<file path="config.mk">
export PLATFORM = asap7
export DESIGN_NAME = adder_bist
export DESIGN_NICKNAME = d
export VERILOG_FILES = /design/src/rtl/adder_bist.sv
export SDC_FILE = /design/constraint.sdc
export NUM_CORES = 1
export LEC_CHECK = 0
export BUFFER_PORTS_ARGS = -buffer_cell BUFx2_ASAP7_75t_R
export CAP_MARGIN = 5
export CORE_MARGIN = 1
export CORE_UTILIZATION = 35
export CORNER = BC
export CTS_CLUSTER_DIAMETER = 50
export DETAILED_ROUTE_END_ITERATION = 16
export GPL_TIMING_DRIVEN = 0
export PLACE_DENSITY = 0.55
export SLEW_MARGIN = 10
export SYNTH_ARGS = -nofsm -noshare
export SYNTH_HDL_FRONTEND = slang
export SYNTH_SLANG_ARGS = --single-unit
</file>
<file path="constraint.sdc">
# times in ps, capacitances in fF
create_clock -name clk -period 550 [get_ports clk]
set_input_delay 165 -clock clk [delete_from_list [all_inputs] [get_ports clk]]
set_output_delay 165 -clock clk [all_outputs]
set_load 2 [all_outputs]
</file>
<file path="src/rtl/adder_bist.sv">
// adder_bist: built-in self-test engine that drives corner and LFSR vectors into a combinational
// WIDTH-bit adder and checks {cout,s} against a+b+cin. Define ADDER_BIST_FAIL_CAPTURE_EN to build first-failure capture.
module adder_bist #(
    parameter int          WIDTH       = 8,
    parameter int          NUM_VECTORS = 256,
    parameter logic [31:0] LFSR_SEED   = 32'hACE1_0001
) (
    input  logic             clk,
    input  logic             rst_n,
    input  logic             start,
    output logic [WIDTH-1:0] a,
    output logic [WIDTH-1:0] b,
    output logic             cin,
    input  logic [WIDTH-1:0] s,
    input  logic             cout,
    output logic             busy,
    output logic             done,
    output logic             pass,
    output logic [15:0]      err_count,
    output logic [WIDTH-1:0] fail_a,
    output logic [WIDTH-1:0] fail_b,
    output logic             fail_cin,
    output logic [WIDTH-1:0] fail_s,
    output logic             fail_cout
);

    localparam int               TOTAL    = 4 + NUM_VECTORS;
    localparam int               IDX_W    = $clog2(TOTAL + 1);
    localparam logic [IDX_W-1:0] LAST_IDX = IDX_W'(TOTAL);
    localparam logic [31:0]      TAPS     = 32'h8020_0003;

    typedef enum logic [1:0] {
        S_IDLE,
        S_RUN,
        S_DONE
    } state_t;

    state_t           state_q, state_d;
    logic [WIDTH-1:0] a_q, a_d;
    logic [WIDTH-1:0] b_q, b_d;
    logic             cin_q, cin_d;
    logic             busy_q, busy_d;
    logic             done_q, done_d;
    logic             pass_q, pass_d;
    logic [15:0]      err_q, err_d;
    logic [31:0]      lfsr_q, lfsr_d;
    logic [IDX_W-1:0] idx_q, idx_d;

    logic [WIDTH:0]   golden;
    logic             mismatch;
    logic [15:0]      err_inc;
    logic [31:0]      lfsr_next;
    logic [WIDTH-1:0] vec_a, vec_b;
    logic             vec_cin;
    logic             vec_rand;

    // Golden sum is one bit wider than the operands so the carry-out is checked too.
    assign golden    = {1'b0, a_q} + {1'b0, b_q} + {{WIDTH{1'b0}}, cin_q};
    assign mismatch  = (golden != {cout, s});
    assign err_inc   = (mismatch && (err_q != 16'hFFFF)) ? err_q + 16'd1 : err_q;
    assign lfsr_next = lfsr_q[0] ? ((lfsr_q >> 1) ^ TAPS) : (lfsr_q >> 1);

    // NOTE: every signal written in always_comb gets a default first, otherwise a latch is inferred.
    always_comb begin
        vec_a    = lfsr_q[WIDTH-1:0];
        vec_b    = lfsr_q[2*WIDTH-1:WIDTH];
        vec_cin  = lfsr_q[31];
        vec_rand = 1'b1;
        case (idx_q)
            IDX_W'(1): begin
                vec_a    = '1;
                vec_b    = '0;
                vec_cin  = 1'b1;
                vec_rand = 1'b0;
            end
            IDX_W'(2): begin
                vec_a    = '1;
                vec_b    = '1;
                vec_cin  = 1'b1;
                vec_rand = 1'b0;
            end
            IDX_W'(3): begin
                vec_a    = '1;
                vec_b    = '0;
                vec_cin  = 1'b0;
                vec_rand = 1'b0;
            end
            default: ;
        endcase
    end

    always_comb begin
        state_d = state_q;
        a_d     = a_q;
        b_d     = b_q;
        cin_d   = cin_q;
        busy_d  = busy_q;
        done_d  = done_q;
        pass_d  = pass_q;
        err_d   = err_q;
        lfsr_d  = lfsr_q;
        idx_d   = idx_q;
        case (state_q)
            S_IDLE: begin
                if (start) begin
                    state_d = S_RUN;
                    busy_d  = 1'b1;
                    pass_d  = 1'b0;
                    err_d   = '0;
                    lfsr_d  = LFSR_SEED;
                    a_d     = '0;
                    b_d     = '0;
                    cin_d   = 1'b0;
                    idx_d   = IDX_W'(1);
                end
            end
            S_RUN: begin
                err_d = err_inc;
                if (idx_q == LAST_IDX) begin
                    state_d = S_DONE;
                    busy_d  = 1'b0;
                    done_d  = 1'b1;
                    pass_d  = (err_inc == 16'd0);
                    a_d     = '0;
                    b_d     = '0;
                    cin_d   = 1'b0;
                    idx_d   = '0;
                end else begin
                    a_d   = vec_a;
                    b_d   = vec_b;
                    cin_d = vec_cin;
                    idx_d = idx_q + IDX_W'(1);
                    if (vec_rand) begin
                        lfsr_d = lfsr_next;
                    end
                end
            end
            S_DONE: begin
                state_d = S_IDLE;
                done_d  = 1'b0;
            end
            default: begin
                state_d = S_IDLE;
            end
        endcase
    end

    // NOTE: sequential state uses non-blocking assignments so every flop samples pre-edge values.
    always_ff @(posedge clk or negedge rst_n) begin
        if (!rst_n) begin
            state_q <= S_IDLE;
            a_q     <= '0;
            b_q     <= '0;
            cin_q   <= 1'b0;
            busy_q  <= 1'b0;
            done_q  <= 1'b0;
            pass_q  <= 1'b0;
            err_q   <= '0;
            lfsr_q  <= LFSR_SEED;
            idx_q   <= '0;
        end else begin
            state_q <= state_d;
            a_q     <= a_d;
            b_q     <= b_d;
            cin_q   <= cin_d;
            busy_q  <= busy_d;
            done_q  <= done_d;
            pass_q  <= pass_d;
            err_q   <= err_d;
            lfsr_q  <= lfsr_d;
            idx_q   <= idx_d;
        end
    end

    assign a         = a_q;
    assign b         = b_q;
    assign cin       = cin_q;
    assign busy      = busy_q;
    assign done      = done_q;
    assign pass      = pass_q;
    assign err_count = err_q;

`ifdef ADDER_BIST_FAIL_CAPTURE_EN
    logic             seen_q, seen_d;
    logic [WIDTH-1:0] fa_q, fa_d;
    logic [WIDTH-1:0] fb_q, fb_d;
    logic             fcin_q, fcin_d;
    logic [WIDTH-1:0] fs_q, fs_d;
    logic             fcout_q, fcout_d;

    // Only the first mismatch of a run is kept; a new start clears the record.
    always_comb begin
        seen_d  = seen_q;
        fa_d    = fa_q;
        fb_d    = fb_q;
        fcin_d  = fcin_q;
        fs_d    = fs_q;
        fcout_d = fcout_q;
        if ((state_q == S_IDLE) && start) begin
            seen_d  = 1'b0;
            fa_d    = '0;
            fb_d    = '0;
            fcin_d  = 1'b0;
            fs_d    = '0;
            fcout_d = 1'b0;
        end else if ((state_q == S_RUN) && mismatch && !seen_q) begin
            seen_d  = 1'b1;
            fa_d    = a_q;
            fb_d    = b_q;
            fcin_d  = cin_q;
            fs_d    = s;
            fcout_d = cout;
        end
    end

    always_ff @(posedge clk or negedge rst_n) begin
        if (!rst_n) begin
            seen_q  <= 1'b0;
            fa_q    <= '0;
            fb_q    <= '0;
            fcin_q  <= 1'b0;
            fs_q    <= '0;
            fcout_q <= 1'b0;
        end else begin
            seen_q  <= seen_d;
            fa_q    <= fa_d;
            fb_q    <= fb_d;
            fcin_q  <= fcin_d;
            fs_q    <= fs_d;
            fcout_q <= fcout_d;
        end
    end

    assign fail_a    = fa_q;
    assign fail_b    = fb_q;
    assign fail_cin  = fcin_q;
    assign fail_s    = fs_q;
    assign fail_cout = fcout_q;
`else
    assign fail_a    = '0;
    assign fail_b    = '0;
    assign fail_cin  = 1'b0;
    assign fail_s    = '0;
    assign fail_cout = 1'b0;
`endif

endmodule
</file>
==> results of run 1 <==
## Yosys cell counts, types with 3 or more instances
library cell | count | area, sq um
DFFASRHQNx1 | 79 | 29.95
BUFx2 | 52 | 3.791
INVx1 | 44 | 1.925
OAI21x1 | 41 | 4.782
OR3x1 | 33 | 2.887
AO21x1 | 28 | 2.449
AOI21x1 | 20 | 2.333
OA21x2 | 14 | 1.429
OR2x2 | 13 | 1.137
AND3x1 | 12 | 1.050
OAI22x1 | 11 | 1.604
XNOR2x2 | 11 | 1.764
AO22x1 | 9 | 1.181
NAND2x1 | 9 | 0.7873
OR4x1 | 9 | 0.9185
XOR2x2 | 9 | 1.443
AO32x1 | 7 | 0.8165
XNOR2x1 | 7 | 1.225
MAJx2 | 6 | 0.7873
AND2x2 | 5 | 0.4374
NOR2x1 | 4 | 0.3499
OA211x2 | 4 | 0.4666
BUFx3 | 3 | 0.2624
BUFx6f | 3 | 0.4374
## power by group through the flow
stage,Combinational [mW],Sequential [mW],Clock (mW)
floorplan,0.663,0.398,0
global placement,0.763,0.407,0
detailed placement,0.768,0.408,0
CTS,0.770,0.402,0.157
global route,0.805,0.407,0.164
finish,0.768,0.400,0.154
## stage by stage
step | power (mW) | std cells
2_1_floorplan | 1.061 | 565
5_1_grt | 1.375 | 732
6_report | 1.322 | 732
3_5_place_dp | 1.176 | 714
4_1_cts | 1.329 | 730
3_3_place_gp | 1.169 | 714
## critical path, delay by kind of cell, from the launching register on
| family | cells | cell delay, ps |
|---|---|---|
| simple gates | 4 | 121 |
| flops | 1 | 41 |
| compound gates | 1 | 10 |
| buf+inv | 3 | 47 |
| xor+xnor | 2 | 28 |
| fa+ha+maj | 4 | 97 |
## placed cells by master, fill, tap and decap left out, types with 7 or more instances in the layout
master,count
TIELOx1,26
INVx1,44
DFFASRHQNx1,79
OR4x1,9
XOR2x2,9
XNOR2x1,7
OAI22x1,11
BUFx4,9
AOI21x1,20
XNOR2x2,11
OR3x1,33
NAND2x1,9
AND3x1,12
AO32x1,7
OAI21x1,41
AO21x1,28
TIEHIx1,79
BUFx2,99
AO22x1,9
OR2x2,13
OA21x2,14
## final cells by class
class / instances / area, sq um / area share, %
plain buffers: 59 / 4.753 / 5.785
clock buffers: 11 / 1.385 / 1.686
clock inverters: 5 / 0.4520 / 0.5501
inverters: 44 / 1.925 / 2.343
multi-input cells: 278 / 32.06 / 39.02
flip-flops and latches: 79 / 29.95 / 36.45
well taps: 102 / 2.974 / 3.620
tie cells: 105 / 4.593 / 5.590
repair buffers: 49 / 4.068 / 4.951
## how the worst max path moves through the flow
stage          slack (ps)  start    to
2_1_floorplan         179   s[3]  pass
3_3_place_gp          152   s[3]  pass
3_5_place_dp          152   s[3]  pass
4_1_cts               187   b[0]  pass
5_1_grt               178   b[0]  pass
6_report              188   b[0]  pass
## registers in the layout (all words and copies together), names as in the netlist
| signal | count |
|---|---|
| a | 8 |
| b | 8 |
| busy | 1 |
| cin | 1 |
| done | 1 |
| err_count | 16 |
| idx_q | 9 |
| lfsr_q | 32 |
| pass | 1 |
| state_q | 2 |
## cell families (layout without fill, tap and decap cells)
logic type / count (synthesis) / after routing / share of synthesized area (%)
xor gates and xnor gates: 28 / 28 / 6.699
DFF: 79 / 79 / 43.54
adders and majority gates: 8 / 8 / 1.738
buffers and inverters: 103 / 168 / 9.710
AOI/OAI and AO/OA: 141 / 141 / 23.72
and+or+nand+nor: 101 / 101 / 14.46
other: 2 / 105 / 0.1272
## routing by layer
layer | vias to the layer above | GRT usage [%]
M5 | 0 | 2.119
M4 | 62 | 1.966
M2 | 2658 | 15.37
M7 | - | 0
M6 | 0 | 0
M1 | 1774 | -
M3 | 233 | 13.43
==> insert_results.sql, run 1 <==
INSERT INTO impl_metrics (metric_group, metric, value, unit) VALUES
('outcome', 'outcome', 'finished clean', ''),
('sta', 'fin_hold_ws', '37.48', 'ps'),
('sta', 'fin_crit_sh', '65.80', '%'),
('drt', 'drt_pre_antenna_iters', '4', ''),
('clocking', 'clock-root-buffer', 'BUFx4', ''),
('layout', 'layout-drive-gt1-share', '31.59', '%'),
('sta', 'max_clk_rate', '2763', 'MHz'),
('sta', 'timing.final.ws_setup', '188.1', 'ps'),
('clocking', 'insertion_delay', '49', 'ps'),
('floorplan', 'io_pins', '74', ''),
('floorplan', 'floorplan.core_area', '192.6', 'sq um'),
('setup_path', 'setup.reg_to_reg.worst_slack', '188', 'ps'),
('place', 'dpl_worst_slack', '151.6', 'ps'),
('logic_synthesis', 'post_syn_instances', '462', ''),
('setup_path', 'crit_arrival', '397', 'ps'),
('setup_path', 'setup.worst_path.start_class', 'flip-flop', ''),
('floorplan', 'initial_utilization', '35.71', '%'),
('logic_synthesis', 'ys_async_sr_fraction', '100.0', '%'),
('layout', 'syn2layout_area_growth', '19.46', '%'),
('power', 'cell_internal_pwr', '0.7552', 'mW'),
('setup_path', 'timing.critical_path.to_type', 'flip-flop', ''),
('power', 'leakage', '41.51', 'nW'),
('drt', 'detail-route-antenna-nets', '0', ''),
('min_path', 'min_delay_path_depth', '1', ''),
('drt', 'detail_route.iter0.violations', '134', ''),
('layout', 'final_core_util', '42.66', '%'),
('global_routing', 'grt_pass1_wl', '2221', 'um'),
('min_path', 'worstHoldEndpoint', 'lfsr_q[17]', ''),
('clocking', 'cts_repair_resize_count', '0', ''),
('power', 'pwr-share-clk', '11.6', '%'),
('setup_path', 'critical_path.cell_chain', 'INVx1 > FAx1 > INVx1 > FAx1 > MAJx2 > MAJx2 > XNOR2x1 > AND5x2 > AND5x2 > OR2x2 > BUFx3 > XNOR2x1 > OR5x1 > OAI21x1', ''),
('power', 'power_spent_charging_and_discharging_nets', '0.5663', 'mW'),
('floorplan', 'row_count', '51', ''),
('sta', 'maxSlewViolCount', '0', ''),
('setup_path', 'cp_slowest_cell', 'DFFASRHQNx1', ''),
('floorplan', 'dieWidth', '16.02', 'um'),
('place', 'placement.cell_area', '79.68', 'sq um'),
('global_routing', 'grt_overflow', '0', ''),
('drt', 'avgViaCountPerCell', '6.458', ''),
('sta', 'timing.final.hold_violations', '0', ''),
('power', 'powerDensity', '16080', 'mW/mm^2'),
('sta', 'max-slew-margin-rel', '68.73', '%'),
('sta', 'setup_violations', '0', ''),
('setup_path', 'worstRegToRegCells', '14', ''),
('drt', 'vias', '4727', ''),
('logic_synthesis', 'synth.yosys.seq_area_share', '43.54', '%'),
('power', 'power_frac_comb', '58.1', '%'),
('sta', 'period_needed', '361.9', 'ps'),
('drt', 'route.detailed.wl_per_inst', '1.919', 'um'),
('drt', 'route.m3.wl', '696', 'um'),
('setup_path', 'timing.rr.start', 'b[0]', ''),
('power', 'register_share_of_total_power', '30.3', '%'),
('layout', 'num_antenna_cells', '0', ''),
('min_path', 'startpoint_of_the_worst_hold_path', 'lfsr_q[17]', ''),
('place', 'dpl.hpwl', '1050', 'um'),
('min_path', 'worstHoldPathType', 'reg2reg', ''),
('sta', 'rsz0062_at_grt', 'no', ''),
('drt', 'remaining_drc_errors', '0', ''),
('setup_path', 'critical_path_class', 'reg2reg', ''),
('floorplan', 'floorplan.die_area', '256.5', 'sq um'),
('drt', 'routed_wire_length', '1405', 'um'),
('clocking', 'cts-buffers-inserted', '9', ''),
('global_routing', 'maximum_number_of_pins_on_one_net_before_global_route_repair', '80', ''),
('place', 'io_buffers', '47', ''),
('logic_synthesis', 'synth_top_flop_cell', 'DFFASRHQNx1', ''),
('drt', 'wl_m2', '559', 'um'),
('clocking', 'cts-htree-levels', '3', ''),
('clocking', 'cts.repair_timing.setup_buffer_count', '0', ''),
('floorplan', 'die_height', '16.02', 'um'),
('logic_synthesis', 'postSynthAreaPerCell', '0.1489', 'sq um'),
('logic_synthesis', 'synth.ff_latch_count', '79', '');
Power figures use the tool's default switching activity.
==> run 2, diff against run 1 <==
==> constraint.sdc (replaced) <==
# times in ps, capacitances in fF
create_clock -name clk -period 350 [get_ports clk]
set_input_delay 105 -clock clk [delete_from_list [all_inputs] [get_ports clk]]
set_output_delay 105 -clock clk [all_outputs]
set_load 2 [all_outputs]
==> run 2 against run 1 <==
  * Hold slack about the same
  * Register-to-register slack got worse by 180 ps
  * Maximum frequency is 4.5% higher
  * Total power increased by 59%
  * Combinational power up 59%
  * Final area rose by 0.55%
  * Largest cell class unchanged
  * Highest routed layer unchanged
==> insert_results.sql, run 2 (synthesis results as in run 1) <==
INSERT INTO impl_metrics (metric_group, metric, value, unit) VALUES
('sta', 'rsz0062_at_grt', 'yes', ''),
('sta', 'timing.final.ws_setup', '3.801', 'ps'),
('setup_path', 'critical_path.cell_chain', 'INVx2 > FAx1 > INVx1 > FAx1 > MAJx2 > MAJx2 > XNOR2x1 > AND5x2 > AND5x2 > BUFx12f > OR3x2 > AOI21x1 > OR5x1 > OAI21x1', ''),
('layout', 'layout-drive-gt1-share', '32.70', '%'),
('place', 'io_buffers', '47', ''),
('clocking', 'hold_buffers', '0', ''),
('setup_path', 'setup.worst_path.start_class', 'flip-flop', ''),
('place', 'post-place-cells', '714', ''),
('drt', 'm4_wirelength', '92', 'um'),
('global_routing', 'maximum_number_of_pins_on_one_net_before_global_route_repair', '80', ''),
('setup_path', 'critPathRequiredTime', '385', 'ps'),
('global_routing', 'grt_use_total', '6.732', '%'),
('setup_path', 'crit_arrival', '381', 'ps'),
('drt', 'routed_wire_length', '1410', 'um'),
('layout', 'syn2layout_area_growth', '20.12', '%'),
('setup_path', 'worstRegToRegCells', '14', ''),
('place', 'dpl_worst_slack', '-9.587', 'ps'),
('layout', 'fillers', '1027', ''),
('global_routing', 'grt_overflow', '0', ''),
('clocking', 'cts-htree-levels', '3', ''),
('min_path', 'min_delay_path_depth', '1', ''),
('setup_path', 'worst_r2r_endpoint', 'pass', ''),
('setup_path', 'setup.reg_to_reg.worst_slack', '4', 'ps'),
('drt', 'route.m3.wl', '705', 'um'),
('floorplan', 'floorplan.core_area', '192.6', 'sq um'),
('setup_path', 'timing.rr.start', 'b[0]', ''),
('drt', 'drt_pre_antenna_iters', '4', ''),
('sta', 'setup_violations', '0', ''),
('setup_path', 'critical_path_class', 'reg2reg', ''),
('drt', 'remaining_drc_errors', '0', ''),
('power', 'leakage', '41.86', 'nW'),
('clocking', 'cts-buffers-inserted', '9', ''),
('clocking', 'worst_case_clock_buffer_depth', '2', ''),
('global_routing', 'grt_pass1_wl', '2222', 'um'),
('power', 'powerDensity', '25360', 'mW/mm^2'),
('layout', 'num_antenna_cells', '0', ''),
('sta', 'max-slew-margin-rel', '68.91', '%'),
('layout', 'final_cell_mix', '99 x BUFx2, 79 x DFFASRHQNx1, 79 x TIEHIx1', ''),
('floorplan', 'initial_utilization', '35.71', '%'),
('setup_path', 'worstPathMaxFanout', '9', ''),
('setup_path', 'critical_path.max_stage_delay', '44', 'ps'),
('min_path', 'worstHoldPathType', 'reg2reg', ''),
('floorplan', 'floorplan.die_area', '256.5', 'sq um'),
('layout', 'fin_nets', '642', ''),
('drt', 'avgViaCountPerCell', '6.488', ''),
('layout', 'max_flop_register', 'lfsr_q', ''),
('drt', 'wl_m2', '559', 'um'),
('floorplan', 'dieWidth', '16.02', 'um'),
('layout', 'area.sequential', '29.95', 'sq um'),
('drt', 'vias', '4769', ''),
('sta', 'max_clk_rate', '2889', 'MHz'),
('clocking', 'insertion_delay', '49', 'ps'),
('min_path', 'startpoint_of_the_worst_hold_path', 'lfsr_q[18]', ''),
('sta', 'timing.final.hold_violations', '0', ''),
('clocking', 'clock_tree_from_tritoncts', 'done', ''),
('sta', 'worstMarginPinSlew', '99.49', 'ps'),
('layout', 'instances_no_fill', '735', ''),
('layout', 'layout.cells.most_common', 'BUFx2', ''),
('min_path', 'worstHoldEndpoint', 'lfsr_q[18]', ''),
('drt', 'detail-route-antenna-nets', '0', ''),
('place', 'dpl.hpwl', '1050', 'um'),
('global_routing', 'first_global_vias', '4385', ''),
('setup_path', 'crit_buf_inv', '3', ''),
('place', 'globalplace.congestion', '0.5891', ''),
('setup_path', 'timing.critical_path.to_type', 'flip-flop', ''),
('power', 'vdd_ir_drop_max', '5.930', 'mV'),
('drt', 'route.detailed.wl_per_inst', '1.918', 'um'),
('clocking', 'clkSlewWorstSetupHoldPaths', '20', 'ps'),
('layout', 'largest_register_ff_count', '32', ''),
('sta', 'finClkSkew', '3.827', 'ps'),
('floorplan', 'die_height', '16.02', 'um'),
('setup_path', 'cp_slowest_cell', 'DFFASRHQNx1', ''),
('setup_path', 'cpLargestDelayFamily', 'simple AND/OR/NAND/NOR gates', ''),
('clocking', 'clock-root-buffer', 'BUFx4', ''),
('sta', 'period_needed', '346.2', 'ps'),
('job', 'max_cap_violations', '0', ''),
('clocking', 'clock_sink_count', '79', ''),
('floorplan', 'row_count', '51', ''),
('sta', 'maxSlewViolCount', '0', ''),
('floorplan', 'io_pins', '74', ''),
('outcome', 'outcome', 'finished clean', ''),
('sta', 'fin_crit_sh', '98.91', '%'),
('layout', 'multiInputGateArea', '32.21', 'sq um'),
('drt', 'detail_route.iter0.violations', '137', '');
run 2: changes by cell type in the layout (fill, tap and decap cells not counted), sizes merged:
cell  delta
BUF      +3
run 2: report_power, final:
part           internal (mW)  switching, mW  leakage (nW)  total, mW
logic                  0.592          0.630          31.6       1.22
registers              0.498          0.133          8.81      0.630
clock network          0.110          0.133          1.48      0.242
run 2: what timing repair did:
action | CTS | global route
resized for setup | 5 | 0
pin swaps | 5 | 5
setup buffers | 2 | 2
cloned | 0 | 0
endpoints found under the setup margin | 2 | 5
endpoints found under the hold margin | 0 | 0
run 2: layout make-up:
| type | count | share of cell area, % |
|---|---|---|
| repair buffers | 53 | 5.348 |
| multi-input cells | 278 | 38.99 |
| flip-flops and latches | 79 | 36.25 |
| tie cells | 105 | 5.559 |
| clock buffers | 11 | 1.677 |
| clock inverters | 5 | 0.5471 |
| inverters | 44 | 2.383 |
| well taps | 102 | 3.600 |
| plain buffers | 58 | 5.648 |
run 2: routing by layer:
layer / up-vias / track usage [%] / part of all wire [%]
M3: 238 / 13.44 / 50
M4: 64 / 1.966 / 6.5
M7: - / 0 / 0
M5: 0 / 2.119 / 3.7
M1: 1779 / - / -
M2: 2688 / 15.34 / 40
M6: 0 / 0 / 0
run 2: worst reg2reg max path, stage delays in order (launching register included):
cell	delay (ps)
DFFASRHQNx1	44
INVx2	11
FAx1	23
INVx1	13
FAx1	24
MAJx2	23
MAJx2	22
XNOR2x1	18
AND5x2	31
AND5x2	36
BUFx12f	22
OR3x2	17
AOI21x1	8
OR5x1	32
OAI21x1	10
run 2: stage by stage:
step	hold WS (ps)	power [mW]	setup TNS [ps]	utilization [%]	cell area, sq um
floorplan	36.19	1.667	0	-	73.28
global placement	36.94	1.837	-8.247	41.37	79.68
detailed placement	37.56	1.848	-9.587	41.37	79.68
CTS	37.64	2.095	-1.224	42.47	81.79
global route	38.76	2.178	-5.559	42.90	82.61
finish	37.49	2.095	0	42.90	82.61
run 2: worst max-delay path by stage:
stage,from,end,slack [ps],cells after the start
finish,b[0],pass,4,14
global route,b[0],pass,-6,14
CTS,a[0],pass,-1,14
detailed placement,b[0],pass,-10,14
global placement,b[0],pass,-8,14
floorplan,b[0],pass,9,14
==> run 3, diff against run 2 <==
--- a/config.mk
+++ b/config.mk
@@ -8,12 +8,12 @@
 export BUFFER_PORTS_ARGS = -buffer_cell BUFx2_ASAP7_75t_R
 export CAP_MARGIN = 5
 export CORE_MARGIN = 1
-export CORE_UTILIZATION = 35
+export CORE_UTILIZATION = 50
 export CORNER = BC
 export CTS_CLUSTER_DIAMETER = 50
 export DETAILED_ROUTE_END_ITERATION = 16
 export GPL_TIMING_DRIVEN = 0
-export PLACE_DENSITY = 0.55
+export PLACE_DENSITY = 0.72
 export SLEW_MARGIN = 10
 export SYNTH_ARGS = -nofsm -noshare
 export SYNTH_HDL_FRONTEND = slang
==> run 3 against run 2 <==
  * Clock skew shrank 0.83 ps
  * Routed wire length shrank 6.7%
  * Setup slack gained 1.8 ps
  * Maximum frequency grew 0.53%
  * Sequential power grew 0.6%
  * Total power grew 0.18%
  * Critical path type unchanged
  * Critical endpoint unchanged
==> insert_results.sql, run 3 (synthesis results as in run 1) <==
INSERT INTO impl_metrics (metric_group, metric, value, unit) VALUES
('outcome', 'outcome', 'finished clean', ''),
('sta', 'rsz0062_at_grt', 'yes', ''),
('clocking', 'cts-htree-levels', '3', ''),
('setup_path', 'endpoint', 'pass', ''),
('layout', 'num_antenna_cells', '0', ''),
('sta', 'max_clk_rate', '2904', 'MHz'),
('setup_path', 'worstRegToRegCells', '13', ''),
('setup_path', 'critical_path.cell_chain', 'INVx2 > FAx1 > INVx1 > FAx1 > MAJx2 > MAJx2 > OA211x2 > XOR2x2 > AND5x2 > NOR3x1 > XNOR2x1 > OR5x1 > OAI21x1', ''),
('setup_path', 'critical_path_class', 'reg2reg', ''),
('place', 'io_buffers', '47', ''),
('global_routing', 'global_route.peak_usage_layer', 'M2', ''),
('clocking', 'clkSlewWorstSetupHoldPaths', '17', 'ps'),
('layout', 'post_route_cell_area', '82.04', 'sq um'),
('power', 'cell_internal_pwr', '1.223', 'mW'),
('setup_path', 'startpoint', 'a[0]', ''),
('setup_path', 'worstPathMaxFanout', '4', ''),
('sta', 'timing.final.ws_setup', '5.638', 'ps'),
('setup_path', 'setup.reg_to_reg.worst_slack', '6', 'ps'),
('floorplan', 'io_pins', '74', ''),
('floorplan', 'row_count', '43', ''),
('drt', 'routed_wire_length', '1315', 'um'),
('place', 'dpl.hpwl', '984.7', 'um'),
('setup_path', 'timing.rr.start', 'a[0]', ''),
('sta', 'worstMarginPinSlew', '82.83', 'ps'),
('setup_path', 'crit_arrival', '378', 'ps'),
('floorplan', 'die_height', '13.73', 'um'),
('clocking', 'cts-buffers-inserted', '9', ''),
('min_path', 'worstHoldPathType', 'reg2reg', ''),
('sta', 'finClkSkew', '2.999', 'ps'),
('setup_path', 'cp_slowest_cell', 'DFFASRHQNx1', ''),
('global_routing', 'grt_pass1_wl', '2152', 'um'),
('clocking', 'insertion_delay', '48', 'ps'),
('layout', 'final_core_util', '60.58', '%'),
('sta', 'period_needed', '344.4', 'ps'),
('clocking', 'clock-root-buffer', 'BUFx4', ''),
('layout', 'final_cell_mix', '100 x BUFx2, 79 x DFFASRHQNx1, 79 x TIEHIx1', ''),
('sta', 'fin_hold_ws', '37.33', 'ps'),
('clocking', 'hold_buffers', '0', ''),
('global_routing', 'global_route.usage.m4', '2.477', '%'),
('sta', 'fin_crit_sh', '98.39', '%'),
('layout', 'max_flop_register', 'lfsr_q', ''),
('place', 'dpl_worst_slack', '-1.530', 'ps'),
('place', 'placement.cell_area', '79.21', 'sq um'),
('drt', 'drt_pre_antenna_iters', '3', ''),
('clocking', 'worst_case_clock_buffer_depth', '2', ''),
('drt', 'vias', '4845', ''),
('power', 'switching_power_share_of_the_total', '41.74', '%'),
('clocking', 'clock_sink_count', '79', ''),
('layout', 'syn2layout_area_growth', '19.29', '%'),
('layout', 'layout.cells.most_common', 'BUFx2', ''),
('power', 'p_total', '2.099', 'mW'),
('power', 'power_spent_charging_and_discharging_nets', '0.8759', 'mW'),
('sta', 'max-slew-margin-rel', '74.11', '%'),
('job', 'max_cap_violations', '0', ''),
('sta', 'fin_setup_tns', '0', 'ps'),
('place', 'globalplace.congestion', '0.5341', ''),
('power', 'register_share_of_total_power', '30.2', '%'),
('power', 'power_frac_comb', '57.8', '%'),
('drt', 'avgViaCountPerCell', '6.757', ''),
('setup_path', 'critPathRequiredTime', '384', 'ps'),
('setup_path', 'setup.worst_path.start_class', 'flip-flop', ''),
('global_routing', 'grt_overflow', '0', ''),
('setup_path', 'timing.critical_path.to_type', 'flip-flop', ''),
('power', 'powerDensity', '25580', 'mW/mm^2'),
('floorplan', 'initial_utilization', '50.79', '%'),
('floorplan', 'floorplan.die_area', '188.5', 'sq um'),
('power', 'leakage', '41.88', 'nW'),
('power', 'pwr-share-clk', '12.0', '%'),
('layout', 'fin_nets', '641', ''),
('global_routing', 'use_m2', '20.00', '%'),
('global_routing', 'first_global_vias', '4422', ''),
('setup_path', 'worst_r2r_endpoint', 'pass', ''),
('global_routing', 'grt_use_total', '8.719', '%'),
('drt', 'detail_route.iter0.violations', '175', ''),
('floorplan', 'dieWidth', '13.73', 'um'),
('floorplan', 'floorplan.core_area', '135.4', 'sq um'),
('place', 'post-place-cells', '698', ''),
('global_routing', 'maximum_number_of_pins_on_one_net_before_global_route_repair', '80', ''),
('layout', 'layout-drive-gt1-share', '32.01', '%'),
('drt', 'route.detailed.wl_per_inst', '1.834', 'um'),
('global_routing', 'use_m3', '17.40', '%'),
('setup_path', 'critical_path.max_stage_delay', '43', 'ps'),
('sta', 'setup_violations', '0', ''),
('drt', 'detail-route-antenna-nets', '0', ''),
('sta', 'maxSlewViolCount', '0', ''),
('clocking', 'clock_tree_from_tritoncts', 'done', ''),
('sta', 'timing.final.hold_violations', '0', ''),
('layout', 'instances_no_fill', '717', ''),
('drt', 'remaining_drc_errors', '0', ''),
('layout', 'largest_register_ff_count', '32', ''),
('power', 'vdd_ir_drop_max', '8.529', 'mV');
## run 3: repair_timing
| item | CTS | global route |
|---|---|---|
| pin swaps | 2 | 3 |
| setup buffers | 2 | 0 |
| setup endpoints to repair | 1 | 1 |
| resized for setup | 2 | 1 |
## run 3: critical path, delay by kind of cell (launching register included)
kind / cells / cell delay [ps]
simple gates: 3 / 90
fa+ha+maj: 4 / 88
flops: 1 / 43
compound gates: 2 / 34
xor+xnor: 2 / 46
buf+inv: 2 / 27
## run 3: final cells by class
type / count / area (sq um)
fillers: 729 / 53.38
multi-input cells: 278 / 32.06
flip-flops and latches: 79 / 29.95
plain buffers: 59 / 4.782
tie cells: 105 / 4.593
repair buffers: 51 / 4.243
well taps: 86 / 2.508
inverters: 44 / 1.954
clock buffers: 14 / 1.866
clock inverters: 1 / 0.08748
## run 3: power by group through the flow
stage | Combinational (mW) | Clock [mW] | Sequential [mW]
finish | 1.21 | 0.252 | 0.634
global route | 1.27 | 0.266 | 0.643
CTS | 1.21 | 0.255 | 0.635
detailed placement | 1.20 | 0 | 0.643
global placement | 1.19 | 0 | 0.640
floorplan | 1.04 | 0 | 0.625
## run 3: worst min-delay path by stage
stage                          start         end  slack [ps]  cells past startpoint
after floorplan           lfsr_q[18]  lfsr_q[18]          36                      1
after global routing      lfsr_q[25]  lfsr_q[25]          38                      1
after detailed placement  lfsr_q[25]  lfsr_q[25]          37                      1
after global placement    lfsr_q[25]  lfsr_q[25]          37                      1
final                     lfsr_q[25]  lfsr_q[25]          37                      1
after CTS                 lfsr_q[25]  lfsr_q[25]          38                      1
## run 3: routing by layer
layer | share of wire [%] | routed length, um
M7 | 0 | 0
M6 | 0 | 0
M5 | 3.6 | 47
M4 | 8.7 | 114
M3 | 50 | 662
M2 | 37 | 490
